--- config.mk ---
export PLATFORM = ihp-sg13g2
export DESIGN_NAME = iot_riscv_wb_stage
export DESIGN_NICKNAME = d
export VERILOG_FILES = /design/src/rtl/iot_riscv_wb_stage.sv
export SDC_FILE = /design/constraint.sdc
export NUM_CORES = 1
export LEC_CHECK = 0
export BUFFER_PORTS_ARGS = -buffer_cell sg13g2_buf_2
export CORE_MARGIN = 20
export CORE_UTILIZATION = 53
export CTS_BUF_LIST = sg13g2_buf_4 sg13g2_buf_8
export DETAILED_ROUTE_END_ITERATION = 10
export PLACE_DENSITY_LB_ADDON = 0.25
export RECOVER_POWER = 50
export SLEW_MARGIN = 10
export SYNTH_ARGS = -nofsm -noshare
export SYNTH_HDL_FRONTEND = slang
export SYNTH_SLANG_ARGS = --single-unit
export TNS_END_PERCENT = 50
--- constraint.sdc ---
create_clock -name main_clk_i -period 4.06 [get_ports main_clk_i]
set_input_delay 0.812 -clock main_clk_i [delete_from_list [all_inputs] [get_ports main_clk_i]]
set_output_delay 0.812 -clock main_clk_i [all_outputs]
set_load 0.01 [all_outputs]
--- src/rtl/iot_riscv_wb_stage.sv ---
// ============================================================================
// Module   : iot_riscv_wb_stage
// Brief    : Writeback stage: retires ALU results, waits for load responses,
//            aligns/sign-extends load data, drives regfile write + forwarding.
//            Optional load watchdog under `IOT_RISCV_WB_TIMEOUT_EN.
// Revision : 1.0 - initial release
// ============================================================================
`default_nettype none

module iot_riscv_wb_stage #(
    parameter int unsigned TIMEOUT_CYCLES = 255
) (
    input  logic        main_clk_i,
    input  logic        main_rst_i,
    input  logic        ex_valid_i,
    output logic        ex_ready_o,
    input  logic        ex_rd_we_i,
    input  logic [4:0]  ex_rd_index_i,
    input  logic [31:0] ex_result_i,
    input  logic        ex_load_i,
    input  logic [1:0]  ex_load_size_i,
    input  logic        ex_load_unsigned_i,
    input  logic [1:0]  ex_addr_lsb_i,
    input  logic        dmem_rvalid_i,
    input  logic [31:0] dmem_rdata_i,
    input  logic        dmem_err_i,
    input  logic [4:0]  id_ra_index_i,
    input  logic [4:0]  id_rb_index_i,
    output logic [4:0]  rd_index_o,
    output logic [31:0] rd_value_o,
    output logic        rd_we_o,
    output logic [31:0] fwd_data_o,
    output logic        fwd_a_en_o,
    output logic        fwd_b_en_o,
    output logic        load_stall_o,
    output logic        lsu_fault_o
);

    typedef enum logic [0:0] {
        ST_IDLE      = 1'b0,
        ST_WAIT_LOAD = 1'b1
    } state_t;

    state_t      r_state;
    logic [4:0]  r_pend_idx;
    logic        r_pend_we;
    logic [1:0]  r_pend_size;
    logic        r_pend_uns;
    logic [1:0]  r_pend_lsb;
    logic [4:0]  r_rd_index;
    logic [31:0] r_rd_value;
    logic        r_rd_we;
    logic        r_fault;

    logic        w_xfer;
    logic        w_misaligned;
    logic        w_load_start;
    logic        w_tmo_expired;
    logic [7:0]  w_byte;
    logic [15:0] w_half;
    logic [31:0] w_load_value;

    assign w_xfer       = ex_valid_i & (r_state == ST_IDLE);
    assign w_misaligned = ((ex_load_size_i == 2'd1) & ex_addr_lsb_i[0])
                        | ((ex_load_size_i == 2'd2) & (ex_addr_lsb_i != 2'd0))
                        |  (ex_load_size_i == 2'd3);
    assign w_load_start = w_xfer & ex_load_i & ~w_misaligned;

    always_comb begin
        w_byte = dmem_rdata_i[7:0];
        case (r_pend_lsb)
            2'd1:    w_byte = dmem_rdata_i[15:8];
            2'd2:    w_byte = dmem_rdata_i[23:16];
            2'd3:    w_byte = dmem_rdata_i[31:24];
            default: w_byte = dmem_rdata_i[7:0];
        endcase
        w_half = r_pend_lsb[1] ? dmem_rdata_i[31:16] : dmem_rdata_i[15:0];
        case (r_pend_size)
            2'd0:    w_load_value = {{24{~r_pend_uns & w_byte[7]}}, w_byte};
            2'd1:    w_load_value = {{16{~r_pend_uns & w_half[15]}}, w_half};
            default: w_load_value = dmem_rdata_i;
        endcase
    end

`ifdef IOT_RISCV_WB_TIMEOUT_EN
    logic [15:0] r_tmo_cnt;

    // Expiry is flagged in the cycle the count would reach the limit, so the
    // fault appears TIMEOUT_CYCLES cycles after entering WAIT_LOAD.
    assign w_tmo_expired = (r_tmo_cnt == 16'(TIMEOUT_CYCLES - 1));

    always_ff @(posedge main_clk_i or posedge main_rst_i) begin
        if (main_rst_i) begin
            r_tmo_cnt <= 16'd0;
        end else if (w_load_start) begin
            r_tmo_cnt <= 16'd0;
        end else if ((r_state == ST_WAIT_LOAD) && !dmem_rvalid_i) begin
            r_tmo_cnt <= r_tmo_cnt + 16'd1;
        end
    end
`else
    logic w_unused_timeout;

    assign w_tmo_expired    = 1'b0;
    assign w_unused_timeout = ^16'(TIMEOUT_CYCLES);
`endif

    always_ff @(posedge main_clk_i or posedge main_rst_i) begin
        if (main_rst_i) begin
            r_state     <= ST_IDLE;
            r_pend_idx  <= 5'd0;
            r_pend_we   <= 1'b0;
            r_pend_size <= 2'd0;
            r_pend_uns  <= 1'b0;
            r_pend_lsb  <= 2'd0;
            r_rd_index  <= 5'd0;
            r_rd_value  <= 32'd0;
            r_rd_we     <= 1'b0;
            r_fault     <= 1'b0;
        end else begin
            r_rd_we <= 1'b0;
            r_fault <= 1'b0;
            case (r_state)
                ST_IDLE: begin
                    if (w_xfer) begin
                        if (!ex_load_i) begin
                            r_rd_we    <= ex_rd_we_i & (ex_rd_index_i != 5'd0);
                            r_rd_index <= ex_rd_index_i;
                            r_rd_value <= ex_result_i;
                        end else if (w_misaligned) begin
                            r_fault <= 1'b1;
                        end else begin
                            r_pend_idx  <= ex_rd_index_i;
                            r_pend_we   <= ex_rd_we_i;
                            r_pend_size <= ex_load_size_i;
                            r_pend_uns  <= ex_load_unsigned_i;
                            r_pend_lsb  <= ex_addr_lsb_i;
                            r_state     <= ST_WAIT_LOAD;
                        end
                    end
                end
                ST_WAIT_LOAD: begin
                    // A response arriving together with watchdog expiry wins.
                    if (dmem_rvalid_i) begin
                        r_state <= ST_IDLE;
                        if (dmem_err_i) begin
                            r_fault <= 1'b1;
                        end else begin
                            r_rd_we    <= r_pend_we & (r_pend_idx != 5'd0);
                            r_rd_index <= r_pend_idx;
                            r_rd_value <= w_load_value;
                        end
                    end else if (w_tmo_expired) begin
                        r_state <= ST_IDLE;
                        r_fault <= 1'b1;
                    end
                end
                default: r_state <= ST_IDLE;
            endcase
        end
    end

    assign ex_ready_o   = (r_state == ST_IDLE);
    assign rd_index_o   = r_rd_index;
    assign rd_value_o   = r_rd_value;
    assign rd_we_o      = r_rd_we;
    assign lsu_fault_o  = r_fault;
    assign fwd_data_o   = r_rd_value;
    assign fwd_a_en_o   = r_rd_we & (r_rd_index == id_ra_index_i);
    assign fwd_b_en_o   = r_rd_we & (r_rd_index == id_rb_index_i);
    assign load_stall_o = (r_state == ST_WAIT_LOAD) & r_pend_we & (r_pend_idx != 5'd0)
                        & ((r_pend_idx == id_ra_index_i) | (r_pend_idx == id_rb_index_i));

endmodule

`default_nettype wire

# Word level (Yosys, flattened, before mapping)
# Index checks and enable logic that the tools add are counted.
dict set report classes {
  bitwise 18
  eq_ne 15
  reduce_logical 6
  n_mux 29
}
# cell n
set op_table {}
lappend op_table {{$mux 32} 4}
lappend op_table {{$pmux 32 s2} 2}
lappend op_table {{$pmux 8 s3} 1}
lappend op_table {{$eq 5x5->1} 4}
lappend op_table {{$mux 5} 4}
lappend op_table {{$mux 16} 1}
lappend op_table {{$mux 1} 13}
lappend op_table {{$and 1x1->1} 12}
lappend op_table {{$pmux 5 s2} 1}
lappend op_table {{$reduce_bool 5->1} 2}
lappend op_table {{$eq 2x2->1 const B} 4}
lappend op_table {{$reduce_and 4->1} 2}
lappend op_table {{$eq 2x1->1 const B} 3}
lappend op_table {{$ne 2x2->1 const B} 3}
lappend op_table {{$pmux 1 s2} 3}
lappend op_table {{$not 1->1} 3}
lappend op_table {{$or 1x1->1} 3}
lappend op_table {{$logic_not 2->1} 1}
lappend op_table {{$ne 2x1->1 const B} 1}
lappend op_table {{$reduce_bool 2->1} 1}
dict set report word_totals {
  ff_bits 51
  word_cells 78
  in_bits 91
  output_inout_bits 75
}

# Depth between registers and ports, before layout
# Gate-level depths: netlist (run 1).
dict set report logic_depth {
  ltp_word 8
  depth_mapped 7
  ltp_nobuf 5
}

# Least setup slack after synthesis (run 1)
# OpenSTA, ideal clock, no wires.
dict set report synth_path {
  path_type {input to output}
  from {input port id_ra_index_i[4]}
  to {output port fwd_a_en_o}
  t_required_ns 3.248
  n_path_buf 0
  arrival_ns 1.199
  slack_ns 2.049
  cell_stages 3
  path_cell_list {xor2_1 -> nor4_1 -> and3_1}
}
dict set report synth_via {
  elab_chain_len 2
}
# item line_no
set synth_lines {}
lappend synth_lines {{from (decl)} 27} ;# input logic [4:0] id_ra_index_i,
lappend synth_lines {{$eq 5x5->1} 169} ;# assign fwd_a_en_o = r_rd_we & (r_rd_index == id_ra_index_i);
lappend synth_lines {{$and 1x1->1} 169}
lappend synth_lines {{to (decl)} 33} ;# output logic fwd_a_en_o,
# Every way passes these cells.

# Final worst setup path (run 1)
# Same ends and word-level chain as after synthesis.

==> summary by stage, run 1 <==
Synth
sg13g2_dfrbpq_1 takes more of the synthesized area than any other cell. The number of different library cells used by synthesis comes to 28. The share of the yosys chip area belonging to registers is 43.0%. The synthesized flop and latch total is 51. The synthesized netlist cell count is 385.

The post-synthesis cell area is 5810 um^2. The net count after synthesis is 476. The top cell type by area accounts for between 40% and 50% of the synthesized area. The post-synthesis area per instance is between 15 and 20 um^2. For this run, the number of Yosys warnings is 1.

After synthesis, the cell types taking the most area are sg13g2_dfrbpq_1 (43%), sg13g2_o21ai_1 (7.7%), sg13g2_a22oi_1 (7.5%), sg13g2_nand2_1 (7.0%), sg13g2_buf_1 (5.9%).

STA
The time the worst path needs with I/O delays and setup is about 2.3 ns. The measured slew at the worst slew-check pin is 0.354 ns. The tightest hold margin is 0.304 ns. Of the available clock period, the critical path in the final layout requires 55.4%. The setup skew after layout is ~0.0073 ns. The number of max-slew violations in the final report is 0.

The final-report setup violation count is 0. The total negative setup slack is 0 ns. The worst slew slack as a fraction of its limit is 85.9%. Setup repair after global routing left no endpoint under its margin.

The highest attainable clock frequency is 0.444 GHz. The number of max-fanout violations in the final report was 0. The total count of hold-check failures in the final report is 0.

Floorplanning
The chip width is 145 um. The total area inside the core boundary comes to 10200 um^2. The die boundary height is 145 um. For this configuration, the core starts out at a cell density of 56.8%. The area enclosed by the die boundary is about 21000 um^2.

The row count is 26. Across the placement rows, the number of tap cells is 0. The boundary pin count is 166.

Critical path
The signal on the critical path passes through buf_2 > xor2_1 > nor4_1 > and3_1 > buf_2. The slowest stage of the critical path belongs to the cell sg13g2_nor4_1. Data on the critical path is required at its endpoint by 3.25 ns. The path type of the worst setup path is in -> out.

STA classifies the critical path endpoint as an output port. Among the stages of the critical path, the cell type that occurs most often is sg13g2_buf_2. The critical path starts at id_ra_index_i[4].

In this run the worst path has a maximum fanout of 2. The critical register-to-register path startpoint is r_state. The worst setup path is launched from an input port. The arrival time at the worst endpoint is 1.44 ns. For this run, the slowest stage of the critical path takes 0.19 ns.

Placed design
The weighted congestion reported at the end of routability-driven placement is ~0.6. In this run the tool buffered the top-level ports with around 170 buffer cells. Detailed placement finished with a half-perimeter wire length of between 10 and 15 mm.

Global routing
The via count of the first global-routing pass came to 3442. Entering global routing, the biggest net connects 9 pins. The first global-routing pass estimated 24.0 mm of wire.

The overall routing resource usage is between 10% and 20%. The total overflow left after global routing is 0. The initial antenna violation count came to 0.

Final layout
The area added between synthesis and finish is 22.7%. The number of antenna cells inserted is 0. In the final design database the tool counted 633 nets.

The ratio of cells with drive above 1 in the final layout is 22.8%.

Drt
The detailed-routed wire length on Metal3 is 7.08 mm. The total detailed-routing wirelength is 16.0 mm. The Metal2 routed wirelength after detailed routing is between 8 and 9 mm. The number of design rule violations left after detail routing is 0. Dividing the detail-routed via count by the number of cells gives 6.09. The remaining number of nets flagged by the antenna check after routing is 0. The detailed-routing iteration count for the pre-antenna-repair pass is 4.

The routed via count is 3321. The detailed-route wire length per cell is 29.4 um. Routed signal wires occupy layers up through Metal4.

For this block, the initial DRC count from the detailed router was 142. Wire segments on Metal4 add up to roughly 470 um in the final route.

Pwr
Power spread over the standard cell area amounts to 216 nW/um^2. The peak supply drop is between 2 and 3 mV. The analysis attributes to cell leakage a power of around 0.23 uW.

Outcome
The run finished with clean final reports.

Run
The tool flagged a number of max-cap violations equal to 0.

Clock network
The count of cells resized by post-cts repair is 0. The post-CTS setup buffer count is 0. In this run the clock root is driven by a sg13g2_buf_4. The maximum number of buffers from clock root to sink is 2.

Buffers inserted during clock tree synthesis total 9. The number of levels in the clock H-tree is 3. The number of hold buffers added after CTS was 0. After clock tree synthesis, the clock-pin slew on the worst setup and hold paths is roughly 0.050 ns. For this design, the sink count on the clock tree is 51. TritonCTS built the clock tree. The later pin in the worst-skew pair is clocked with a latency of between 0.2 and 0.25 ns.

Worst hold path
The hold path startpoint is fwd_data_o[3]. The path category of the worst min-delay check is reg -> reg.
kinds of logic after synthesis:
kind of cell / Yosys count / synth area share (%)
compound gates: 126 / 22.8
simple gates: 107 / 15.6
buf+inv: 69 / 9.84
flops: 51 / 43.0
xor+xnor: 20 / 5.00
mux: 12 / 3.75
layer usage:
layer   up-vias  global-route usage [%]
Metal5        -                       0
Metal4        0                   0.327
Metal3       77                    16.4
Metal2     1559                    25.4
Metal1     1685                       -
stage by stage:
stage | std cells | setup slack (ns) | total power (uW) | instance area, um^2 | util [%]
4_1_cts | 545 | 1.81 | 1570 | 7240 | 70.7
5_1_grt | 545 | 1.78 | 1610 | 7130 | 69.7
2_1_floorplan | 385 | 2.05 | 1170 | 5810 | -
6_report | 545 | 1.81 | 1540 | 7130 | 69.7
3_5_place_dp | 531 | 1.79 | 1370 | 7080 | 69.1
3_3_place_gp | 531 | 1.86 | 1350 | 7080 | 69.1
synthesized netlist by cell type (all sizes together):
master and number:
mux2 12, buf 57, and3 2, o21ai 49, inv 12, nand4 2, and2 7, or2 2
a21o 19, nand3 6, xor2 14, nor2 4, dfrbpq 51, nor3 3, nand2 56, a22oi 40
xnor2 6, nor2b 13, a221oi 8, nand3b 2, a21oi 10, nor4 4, nand2b 6
sequential cells by signal (all words and copies together), names as in the netlist:
signal and cells:
r_pend_size 2, rd_index_o 5, fwd_data_o 32, lsu_fault_o 1
r_pend_we 1, r_pend_lsb 2, r_state 1, rd_we_o 1
r_pend_uns 1, r_pend_idx 5
layout by cell type (no fill, tap or decap), types with 8 or more instances in the layout:
cell             instances
sg13g2_dfrbpq_1         51
sg13g2_buf_2           112
sg13g2_a22oi_1          40
sg13g2_buf_4             9
sg13g2_nor2b_1          12
sg13g2_buf_1            91
sg13g2_nand2_1          56
sg13g2_a21oi_1          10
sg13g2_a21o_1           19
sg13g2_xor2_1           14
sg13g2_o21ai_1          49
sg13g2_inv_1            17
sg13g2_a221oi_1          8
sg13g2_mux2_1           12
path summary, 6_finish.rpt:
path,endpoint,slack (ns),cells past startpoint
setup reg to reg,fwd_data_o[19],2.27,9
max in group asynchronous,fwd_data_o[30],2.44,5
hold / removal,fwd_data_o[3],0.30,2
setup / recovery,fwd_a_en_o,1.81,5
min in group asynchronous,lsu_fault_o,0.87,2
hold reg to reg,fwd_data_o[3],0.30,2
where the power goes:
part           switching [uW]  internal (uW)
clock                     114           85.6
sequential               68.4            824
combinational             249            197
total                     431           1110
cell type report:
type,count,area (um^2)
Multi-Input combinational cell,265,2730
Clock buffer,9,131
Sequential cell,51,2500
Timing Repair Buffer,203,1680
Inverter,12,65.3
Clock inverter,5,27.2
Fill cell,563,3100
worst max-delay path: cells and delay by family:
family / cells / cell delay, ns
xor+xnor: 1 / 0.10
buf+inv: 2 / 0.16
simple gates: 2 / 0.36
Power figures use the tool's default switching activity.
==> run 2, diff against run 1 <==
CORE_UTILIZATION = 50   (was 53)
clock period = 2.17 ns   (was 4.06 ns; I/O delays follow)
==> summary by stage, run 2 (same netlist as run 1, synthesis figures left out) <==
Outcome
The run finished with clean final reports.

Drt
The number of design rule violations left after detail routing is 0 (unchanged). The detailed-routing iteration count for the pre-antenna-repair pass is 6 (+2). The detailed-route wire length per cell is 29.4 um (about the same). The total detailed-routing wirelength is 16.1 mm (+0.47%).

The routed via count came to 3310 (-0.33%). The remaining number of nets flagged by the antenna check after routing was 0 (unchanged). The number of design-rule violations left by the first detailed-router iteration came to 293 (+110%).

The mean number of vias per cell is 6.04 (-0.88%).

Clock network
The number of hold buffers added after cts is 0 (unchanged). The number of buffers created by CTS was 9 (unchanged). The later-pin clock latency in the skew report is 0.24 ns (about the same). The clock tree from TritonCTS is done. Clock tree synthesis selected as its root buffer the cell sg13g2_buf_4. The clock-pin slew on the worst setup and hold paths is 0.05 ns (about the same). The number of sinks driven by the clock tree is 51 (unchanged).

The maximum number of buffers from clock root to sink came to 2 (unchanged). The count of cells resized by post-cts repair is 0 (unchanged). The number of levels in the clock H-tree is 3 (unchanged).

The post-CTS setup buffer count is 0 (unchanged).

STA
The tightest hold margin is 0.303 ns (-0.000673 ns). The number of max-fanout violations in the final report is 0 (unchanged). The worst slew slack as a fraction of its limit came to 86.8% (+0.89 points). Timing would allow up to around 0.64 GHz. The total count of hold-check failures in the final report came to 0 (unchanged). The total negative setup slack is 0 ns (unchanged). The final-report setup violation count is 0 (unchanged). The time the worst path needs with I/O delays and setup is about 1.6 ns. The setup skew after layout came to 0.00928 ns (+0.00202 ns).

The share of the cycle needed by the critical path after routing is 71.9%. The number of max-slew violations in the final report was 0 (unchanged). The measured slew at the worst slew-check pin is 0.332 ns (-0.0223 ns).

Setup repair after global routing left no endpoint under its margin.

Critical path
The cell type of the slowest stage on the worst timing path is sg13g2_dfrbpq_1. The signal on the critical path passes through buf_1 > buf_1 > nand3_1 > a21oi_1 > buf_2. Counting stages on the worst path, the most repeated cell is sg13g2_buf_1. The delay of the slowest critical-path stage came to 0.22 ns (+0.03 ns).

The arrival time at the worst endpoint is 1.13 ns (-0.31 ns). The critical path is of the reg -> out type. The required time of the critical path is 1.74 ns (-1.51 ns).

The startpoint type of the worst setup path is a register. The number of buffers and inverters on the critical path was 3 (+1). The peak fanout along the critical path was 7 (+5).

STA classifies the critical path endpoint as an output port. The category of cells accounting for the largest share of critical-path delay is buffers and inverters.

Global routing
The via count of the first global-routing pass is 3393 (-1.4%). The initial antenna violation count came to 0 (unchanged). The largest net degree at the start of global routing is 9 (unchanged). The overall routing resource usage is 9.71% (-0.54 points).

The first-pass GRT wire length is 23.5 mm (-2.4%). The remaining global-route overflow is 0 (unchanged).

Final layout
The top cell types in the final layout, fill and taps aside, are sg13g2_buf_1 (104), sg13g2_buf_2 (101), sg13g2_nand2_1 (56), sg13g2_dfrbpq_1 (51), sg13g2_o21ai_1 (49). The ratio of cells with drive above 1 in the final layout came to 21.0% (-1.8 points). The area taken by multi-input logic gates is 2740 um^2 (+0.13%). The number of antenna cells inserted is 0 (unchanged).

The fill cell instance count of the final layout is 636 (+13%). The flip-flop count of the largest register after layout is 32 (unchanged). The register cell area after layout was 2500 um^2 (unchanged).

The net count reported at finish was 636 (+0.47%). The area growth from synthesis to layout is 22.9%. The library cell used most frequently in the layout, excluding fill and tap cells, is sg13g2_buf_1.

Pwr
The total power of the final layout was 2870 uW (+87%). The total leakage power is 0.267 uW (+17%). The power per unit of standard cell area is 402 nW/um^2 (+86%). The peak supply drop was 4.23 mV (+42%).

Floorplanning
The area enclosed by the die boundary is 21800 um^2 (+4.3%). The total number of tap cells is 0 (unchanged). The initial core utilization is 53.0% (-3.8 points). The chip width is 148 um (+2.1%). The row count was 27 (+3.8%). The boundary pin count is 166 (unchanged). The die boundary height is 148 um (+2.1%).

The core box area is 11000 um^2 (+7.2%).

Placed design
The half-perimeter wire length of the detailed placement result is 13.7 mm (-0.19%). The weighted congestion reported at the end of routability-driven placement came to 0.591 (-0.94%). The number of buffers added on ports is 165 (unchanged).

Worst hold path
The path class of the tightest hold or removal check is reg -> reg.

Run
The number of max-cap violations came to 0 (unchanged).
-- run 2: cell types whose count changed in the layout (fill, tap and decap cells not counted), sizes merged --
cell  before  now
buf      212  215
-- run 2: report_power, final --
group	total, uW	switching (uW)	internal (uW)
combinational	830	469	361
sequential	1660	120	1540
clock	379	219	160
-- run 2: worst paths after layout --
check | startpoint | cells past startpoint | end | slack, ns
setup / recovery | r_state | 5 | load_stall_o | 0.61
hold / removal | fwd_data_o[5] | 2 | fwd_data_o[5] | 0.30
setup reg to reg | r_state | 8 | fwd_data_o[29] | 0.64
hold reg to reg | fwd_data_o[5] | 2 | fwd_data_o[5] | 0.30
max in group asynchronous | main_rst_i | 4 | fwd_data_o[17] | 1.04
min in group asynchronous | main_rst_i | 2 | lsu_fault_o | 0.57
-- run 2: through the flow --
stage	instance area [um^2]	setup slack [ns]	util (%)	cells
2_1_floorplan	5810	0.636	-	385
3_3_place_gp	7110	0.629	64.8	534
3_5_place_dp	7110	0.573	64.8	534
4_1_cts	7270	0.591	66.3	548
5_1_grt	7150	0.486	65.1	548
6_report	7150	0.609	65.1	548
-- run 2: per-layer routing --
| metal | share of wire, % | up-vias | wire length (um) | track usage [%] |
|---|---|---|---|---|
| Metal4 | 3.4 | 0 | 551 | 0 |
| Metal3 | 45 | 100 | 7250 | 15.3 |
| Metal5 | 0 | - | 0 | 0 |
| Metal2 | 52 | 1523 | 8310 | 24.7 |
| Metal1 | - | 1687 | - | - |
-- run 2: cell type report --
cell class                      instances  share of cell area, %
Multi-Input combinational cell        265                   38.3
Sequential cell                        51                   35.0
Timing Repair Buffer                  206                   23.6
Clock buffer                            9                   1.83
Inverter                               12                  0.914
Clock inverter                          5                  0.381
-- run 2: tightest hold or removal path: stages, from the launching register on --
cell,delay (ns)
sg13g2_dfrbpq_1,0.19
sg13g2_nand2_1,0.04
sg13g2_o21ai_1,0.04
